--- config.mk ---
export PLATFORM = asap7
export DESIGN_NAME = hazard_stall_controller
export DESIGN_NICKNAME = d
export VERILOG_FILES = /design/src/rtl/hazard_stall_controller_pkg.sv /design/src/rtl/hazard_stall_controller_hazard_detect.sv /design/src/rtl/hazard_stall_controller.sv
export SDC_FILE = /design/constraint.sdc
export NUM_CORES = 1
export LEC_CHECK = 0
export BUFFER_PORTS_ARGS = -buffer_cell BUFx2_ASAP7_75t_R
export CORE_AREA = 3 3 7.1 7.3
export CORNER = BC
export DETAILED_ROUTE_END_ITERATION = 7
export DIE_AREA = 0 0 10.1 10.3
export GPL_ROUTABILITY_DRIVEN = 1
export PLACE_DENSITY_LB_ADDON = 0.15
export SLEW_MARGIN = 20
export SYNTH_ARGS = -nofsm -noshare
export SYNTH_HDL_FRONTEND = slang
export SYNTH_HIERARCHICAL = 1
export SYNTH_MINIMUM_KEEP_SIZE = 0
export SYNTH_SLANG_ARGS = --single-unit
--- constraint.sdc ---
# times in ps, capacitances in fF
create_clock -name clk -period 109 [get_ports clk]
set_input_delay 0 -clock clk [delete_from_list [all_inputs] [get_ports clk]]
set_output_delay 0 -clock clk [all_outputs]
set_load 3 [all_outputs]
--- src/rtl/hazard_stall_controller_pkg.sv ---
// Shared constants for the hazard/stall controller: MIPS opcodes, FSM state
// encoding and the hard-wired zero register index.
package hazard_stall_controller_pkg;

    localparam logic [5:0] OP_RTYPE = 6'b000000;
    localparam logic [5:0] OP_BEQ   = 6'b000100;
    localparam logic [5:0] OP_BNE   = 6'b000101;
    localparam logic [5:0] OP_SW    = 6'b101011;
    localparam logic [5:0] OP_LW    = 6'b100011;
    localparam logic [5:0] OP_ANDI  = 6'b001100;
    localparam logic [5:0] OP_ORI   = 6'b001101;
    localparam logic [5:0] OP_XORI  = 6'b001110;

    localparam logic [4:0] REG_NOP  = 5'd0;

    typedef enum logic [1:0] {
        ST_RUN   = 2'd0,
        ST_STALL = 2'd1,
        ST_FLUSH = 2'd2
    } ctrl_state_e;

endpackage

--- src/rtl/hazard_stall_controller_hazard_detect.sv ---
// Combinational load-use hazard detection and immediate-extension decode
// for the instruction currently in ID.
module hazard_detect
    import hazard_stall_controller_pkg::*;
(
    input  logic [5:0] id_opcode,
    input  logic [4:0] id_rs,
    input  logic [4:0] id_rt,
    input  logic [4:0] ex_rt,
    input  logic       ex_mem_read,
    output logic       hazard,
    output logic       ext_zero
);

    logic id_uses_rt;

    always_comb begin
        id_uses_rt = (id_opcode == OP_RTYPE) || (id_opcode == OP_BEQ) ||
                     (id_opcode == OP_BNE)   || (id_opcode == OP_SW);
        // A load targeting $zero never produces a value worth waiting for.
        hazard     = ex_mem_read && (ex_rt != REG_NOP) &&
                     ((ex_rt == id_rs) || (id_uses_rt && (ex_rt == id_rt)));
        ext_zero   = (id_opcode == OP_ANDI) || (id_opcode == OP_ORI) ||
                     (id_opcode == OP_XORI);
    end

endmodule

--- src/rtl/hazard_stall_controller.sv ---
// Pipeline sequencing controller: load-use stalls, taken-branch flushes and
// immediate-extension select. Optional perf counters under HAZARD_PERF_CNT_EN.
module hazard_stall_controller
    import hazard_stall_controller_pkg::*;
#(
    parameter int LOAD_USE_BUBBLES    = 1,
    parameter int BRANCH_FLUSH_CYCLES = 1,
    parameter int CNT_W               = 2
) (
    input  logic        clk,
    input  logic        rst_n,
    input  logic [5:0]  id_opcode,
    input  logic [4:0]  id_rs,
    input  logic [4:0]  id_rt,
    input  logic [4:0]  ex_rt,
    input  logic        ex_mem_read,
    input  logic        mem_branch_taken,
    output logic        pc_write,
    output logic        ifid_write,
    output logic        ifid_flush,
    output logic        idex_flush,
    output logic        exmem_flush,
    output logic        ext_zero,
    output logic [1:0]  ctrl_state
`ifdef HAZARD_PERF_CNT_EN
    ,
    output logic [31:0] stall_count,
    output logic [31:0] flush_count
`endif
);

    localparam logic [CNT_W-1:0] STALL_RELOAD = CNT_W'(LOAD_USE_BUBBLES - 1);
    localparam logic [CNT_W-1:0] FLUSH_RELOAD = CNT_W'(BRANCH_FLUSH_CYCLES - 1);
    localparam logic [CNT_W-1:0] CNT_ONE      = CNT_W'(1);

    ctrl_state_e      state_q, state_d;
    logic [CNT_W-1:0] cnt_q, cnt_d;
    logic             hazard;
    logic             ext_zero_raw;
    logic             pc_write_c, ifid_write_c, ifid_flush_c, idex_flush_c, exmem_flush_c;

    hazard_detect u_hazard_detect (
        .id_opcode   (id_opcode),
        .id_rs       (id_rs),
        .id_rt       (id_rt),
        .ex_rt       (ex_rt),
        .ex_mem_read (ex_mem_read),
        .hazard      (hazard),
        .ext_zero    (ext_zero_raw)
    );

    always_ff @(posedge clk or negedge rst_n) begin
        if (!rst_n) begin
            state_q <= ST_RUN;
            cnt_q   <= '0;
        end else begin
            state_q <= state_d;
            cnt_q   <= cnt_d;
        end
    end

    always_comb begin
        state_d       = state_q;
        cnt_d         = cnt_q;
        pc_write_c    = 1'b1;
        ifid_write_c  = 1'b1;
        ifid_flush_c  = 1'b0;
        idex_flush_c  = 1'b0;
        exmem_flush_c = 1'b0;

        // A taken branch overrides everything, including a stall in progress.
        if (mem_branch_taken) begin
            ifid_flush_c  = 1'b1;
            idex_flush_c  = 1'b1;
            exmem_flush_c = 1'b1;
            if (BRANCH_FLUSH_CYCLES > 1) begin
                state_d = ST_FLUSH;
                cnt_d   = FLUSH_RELOAD;
            end else begin
                state_d = ST_RUN;
                cnt_d   = '0;
            end
        end else begin
            case (state_q)
                ST_RUN: begin
                    if (hazard) begin
                        pc_write_c   = 1'b0;
                        ifid_write_c = 1'b0;
                        idex_flush_c = 1'b1;
                        if (LOAD_USE_BUBBLES > 1) begin
                            state_d = ST_STALL;
                            cnt_d   = STALL_RELOAD;
                        end
                    end
                end
                ST_STALL: begin
                    pc_write_c   = 1'b0;
                    ifid_write_c = 1'b0;
                    idex_flush_c = 1'b1;
                    if (cnt_q <= CNT_ONE) begin
                        state_d = ST_RUN;
                        cnt_d   = '0;
                    end else begin
                        cnt_d   = cnt_q - CNT_ONE;
                    end
                end
                ST_FLUSH: begin
                    // ID holds a squashed instruction, so its hazard is ignored.
                    ifid_flush_c = 1'b1;
                    if (cnt_q <= CNT_ONE) begin
                        state_d = ST_RUN;
                        cnt_d   = '0;
                    end else begin
                        cnt_d   = cnt_q - CNT_ONE;
                    end
                end
                default: begin
                    state_d = ST_RUN;
                    cnt_d   = '0;
                end
            endcase
        end
    end

    always_comb begin
        pc_write    = pc_write_c;
        ifid_write  = ifid_write_c;
        ifid_flush  = ifid_flush_c;
        idex_flush  = idex_flush_c;
        exmem_flush = exmem_flush_c;
        ext_zero    = ext_zero_raw;
        ctrl_state  = state_q;
        // Hold the pipeline frozen and bubbled for as long as reset is low.
        if (!rst_n) begin
            pc_write    = 1'b0;
            ifid_write  = 1'b0;
            ifid_flush  = 1'b1;
            idex_flush  = 1'b1;
            exmem_flush = 1'b1;
            ext_zero    = 1'b0;
            ctrl_state  = ST_RUN;
        end
    end

`ifdef HAZARD_PERF_CNT_EN
    logic [31:0] stall_count_q, stall_count_d;
    logic [31:0] flush_count_q, flush_count_d;

    always_comb begin
        stall_count_d = stall_count_q + (pc_write ? 32'd0 : 32'd1);
        flush_count_d = flush_count_q + (mem_branch_taken ? 32'd1 : 32'd0);
    end

    always_ff @(posedge clk or negedge rst_n) begin
        if (!rst_n) begin
            stall_count_q <= '0;
            flush_count_q <= '0;
        end else begin
            stall_count_q <= stall_count_d;
            flush_count_q <= flush_count_d;
        end
    end

    assign stall_count = stall_count_q;
    assign flush_count = flush_count_q;
`endif

endmodule

==> results of run 1 <==
## routing by layer
layer | routed length [um] | global-route usage | up-vias
M2 | 42 | 0.0274 | 182
M6 | 0 | 0 | 0
M3 | 47 | 0.0258 | 40
M1 | - | - | 170
M5 | 20 | 0.0122 | 0
M7 | 0 | 0 | -
M4 | 59 | 0.0361 | 11
## cell type report
cell class,count,area (sq um),share of cell area
Tie cell,2,0.0875,0.0108
Multi-Input combinational cell,26,3.32,0.411
Inverter,4,0.204,0.0252
Tap cell,30,0.875,0.108
Timing Repair Buffer,34,3.60,0.445
## through the flow
step | util | TNS, ps | power [mW] | setup WS, ps | hold WS, ps
after floorplan | - | 0 | 0.0392 | 0.225 | 10.2
after global placement | 0.428 | -51.7 | 0.0748 | -25.2 | 38.1
after detailed placement | 0.428 | -52.2 | 0.0748 | -25.4 | 38.2
after CTS | 0.482 | -28.0 | 0.0879 | -16.5 | 35.5
after global routing | 0.493 | -34.1 | 0.0938 | -18.1 | 36.8
final | 0.493 | -24.1 | 0.0899 | -14.9 | 35.3
## report_power, final
group	total [mW]	switching [mW]	leakage, nW	internal, mW
logic	0.0899	0.0310	5.64	0.0589
registers	0	0	0	0
clock network	0	0	0	0
## tightest hold or removal path, stage by stage
cell	delay, ps
BUFx2	11
OR3x2	12
BUFx6f	12
## logic make-up after synthesis
group	Yosys count	share of synthesized area
simple gates	11	0.277
xor+xnor	10	0.436
buf+inv	8	0.125
compound gates	5	0.152
other cells	1	0.0114
## synth_stat cells
library cell,count
AND2x2,1
AND3x1,2
AND4x1,1
AND5x1,1
AOI21x1,3
BUFx2,4
INVx1,3
INVx2,1
NAND2x1,1
NOR2x1,1
OA211x2,2
OR3x1,1
OR3x2,1
OR4x1,1
OR5x1,1
TIELOx1,1
XNOR2x1,4
XNOR2x2,5
XOR2x1,1
## path summary, 6_finish.rpt
path	startpoint	endpoint	slack, ps	cells after the start
max	ex_rt[4]	idex_flush	-15	7
min	mem_branch_taken	idex_flush	35	3
## repair_timing
item / CTS / global route
pin swaps: 9 / 6
setup buffers: 0 / 0
gates resized for setup: 30 / 4
hold endpoints to repair: 0 / 0
hold buffers: 0 / 0
setup endpoints to repair: 3 / 3
==> impl_metrics.yaml, run 1 <==
outcome:
  status: "complete, but fails checks"
  violations: "setup timing"
cells_and_area:
  drive_above_1_share: 0.682
  final_cell_mix: "BUFx2, BUFx3, BUFx6f, XNOR2x2, XNOR2x1"
  finalNonFillerCells: 96
  final_cell_area_sq_um: 8.09
  fin_nets: 93
  seq_cells: 0
  clock_buffers: 0
  register_area_sq_um: 0
  final_common_cell: "BUFx2"
  antenna_cells: 0
  num-fill-cells: 101
  area_delta_synth_final_pct: 110
worst_setup_path:
  crit_slowest_cell: "OR3x2"
  crit_arrival_ps: 124
  path_delay_family: "compound AO/OA/AOI/OAI gates"
  crit_chain: "BUFx12f -> XNOR2x1 -> AND4x1 -> OA211x2 -> OA211x2 -> OR3x2 -> BUFx6f"
  path_class: "primary input to output port"
  crit_path_max_fanout: 3
  worst_setup_path_end_kind: "output port"
  crit_path_frequent_cell: "OA211x2"
  critPathLaunchType: "primary input"
  crit_buf_inv: 2
  critPathMaxStageDelay_ps: 24
  cp.required_ps: 109
timing:
  grt_setup_unrepaired: "true"
  setup_viol: 3
  period_minus_slack_ps: 124
  relSlewSlack: 0.948
  final_max_slew_viol_count: 0
  post-route-period-util: 1.14
  tightest_slew_ps: 16.7
  fmax_ghz: 8.07
  setup_slack_ps: -14.9
  hold_viol: 0
synth:
  synthesis.area_sq_um: 3.85
  synth_top_area_cell: "XNOR2x2"
  synth_area_leaders: "XNOR2x2, XNOR2x1, AOI21x1, BUFx2, OA211x2"
  syn_avg_cell_area_sq_um: 0.110
  ys_warn_count: 33
  synthCells: 35
  seq_area_frac_synth: 0
  yosysTopAreaCellShare: 0.208
  ys_types: 19
floorplanning:
  die_x_um: 10.1
  rows: 15
  die_area_sq_um: 104
  coreArea_sq_um: 16.4
  start_util: 0.235
  num_io_pins: 33
  die_y_um: 10.3
route:
  firstDrtPassIters: 2
  postRouteAntennaNets: 0
  vias: 403
  drt_iter0_drc: 7
  drc_errors: 0
  routedWlPerCell_um: 1.77
  drt_wl_total_um: 170
  vias_per_cell: 4.20
placed_design:
  place_inst: 96
  dpl_cell_area_sq_um: 7.01
  portBuffers: 30
  gp_congestion: 0.475
  hpwl_um: 166
global_route:
  grt_pass1_vias: 458
  grt_usage: 0.0196
  grt_pass1_wl_um: 256
  grt_max_degree: 4
  grt-ovfl-total: 0
run:
  max_cap_violations: 0
power_and_ir_drop:
  powerDensity_nw_per_um2: 11100
  peakVddDrop_mv: 1.70
  power_leakage_nw: 5.64
hold_path:
  hold_path_class: "primary input to output port"
Power figures use the tool's default switching activity.
==> run 2, diff against run 1 <==
CAP_MARGIN = 20   (was unset)
clock period = 150 ps   (was 109 ps; I/O delays follow)
==> run 2 against run 1 <==
The flow now finishes without violations; final area fell by 18%; non-clock buffer count is 4 lower; first-iteration DRC count decreased by 29%; combinational power is 43% lower; wire length shrank 4.7%; die area did not move; critical path depth stayed put; final cell count shrank 4.2%; hold slack improved by 2.4 ps; largest power group unchanged.
==> impl_metrics.yaml, run 2 (synthesized netlist as in run 1, its figures left out) <==
outcome:
  status: "completed"
route:
  vias: 392
  dr_wl_m3_um: 35
  drt_wl_total_um: 162
  m4_length_um: 57
  drc_errors: 0
  firstDrtPassIters: 2
  wl_m2_um: 43
  drt_iter0_drc: 5
  routedWlPerCell_um: 1.76
  postRouteAntennaNets: 0
  vias_per_cell: 4.26
worst_setup_path:
  crit_slowest_cell: "OA211x2"
  crit_chain: "BUFx2 -> XNOR2x1 -> AND4x1 -> OA211x2 -> OA211x2 -> OR3x2 -> BUFx2"
  crit_arrival_ps: 133
  crit_path_max_fanout: 3
  critPathMaxStageDelay_ps: 24
  path_class: "primary input to output port"
  critPathLaunchType: "primary input"
  worst_setup_path_end_kind: "output port"
  cp.required_ps: 150
placed_design:
  portBuffers: 30
  hpwl_um: 163
  preCtsSetupSlack_ps: 16.0
  dpl_cell_area_sq_um: 6.66
  gp_congestion: 0.478
timing:
  tightest_slew_ps: 18.4
  hold_slack_ps: 37.7
  period_minus_slack_ps: 133
  setup_tns_ps: 0
  setup_slack_ps: 17.1
  post-route-period-util: 0.886
  setup_viol: 0
  grt_setup_unrepaired: "false"
  final_max_slew_viol_count: 0
  hold_viol: 0
  fmax_ghz: 7.53
  relSlewSlack: 0.942
floorplanning:
  coreArea_sq_um: 16.4
  die_y_um: 10.3
  rows: 15
  die_area_sq_um: 104
  start_util: 0.235
  die_x_um: 10.1
  num_io_pins: 33
clocking:
  post-cts-setup-buffers: 0
  ctsHoldBuffers: 0
  cts.repair.resized: 0
cells_and_area:
  num-fill-cells: 105
  final_cell_mix: "BUFx2, XNOR2x2, XNOR2x1"
  antenna_cells: 0
  clock_buffers: 0
  final_cell_area_sq_um: 6.66
  area_delta_synth_final_pct: 73.1
  seq_cells: 0
  fin_nets: 89
  register_area_sq_um: 0
  final_common_cell: "BUFx2"
  drive_above_1_share: 0.645
global_route:
  grt_pass1_wl_um: 229
  grt_usage: 0.0178
  grt_max_degree: 4
  grt-ovfl-total: 0
  grt_pass1_vias: 407
power_and_ir_drop:
  power_leakage_nw: 4.08
  peakVddDrop_mv: 1.13
  powerDensity_nw_per_um2: 7620
hold_path:
  hold_path_class: "primary input to output port"
run:
  max_cap_violations: 0
run 2: per-layer routing:
metal	vias up	share of wire	global-route usage
M4	17	0.35	0.0326
M5	2	0.15	0.0163
M1	163	-	-
M6	0	0	0
M2	176	0.27	0.0268
M3	34	0.22	0.0182
M7	-	0	0
run 2: final timing paths:
| path | start | endpoint | slack (ps) | depth (start not counted) |
|---|---|---|---|---|
| worst max-delay path | ex_rt[4] | idex_flush | 17 | 7 |
| worst min-delay path | rst_n | exmem_flush | 38 | 3 |
run 2: power breakdown:
| group | internal (mW) | switching, mW | leakage [nW] |
|---|---|---|---|
| Clock | 0 | 0 | 0 |
| Sequential | 0 | 0 | 0 |
| Combinational | 0.0293 | 0.0215 | 4.08 |
run 2: area by class of cell:
cell class,instances,area [sq um],share of cell area
multi-input combinational,26,3.32,0.499
timing repair buffer,30,2.19,0.328
tap,30,0.875,0.131
inverter,4,0.190,0.0284
tie,2,0.0875,0.0131
run 2: per-stage QoR:
stage                      util  instances  power [mW]
after detailed placement  0.406         92      0.0512
after global placement    0.406         92      0.0513
final                     0.406         92      0.0508
after floorplan               -         36      0.0285
after CTS                 0.406         92      0.0513
after global routing      0.406         92      0.0531
run 2: critical path, delay by kind of cell:
kind,cells,cell delay [ps]
buffers and inverters,2,32
AOI/OAI and AO/OA,2,48
xor gates and xnor gates,1,15
and+or+nand+nor,2,37
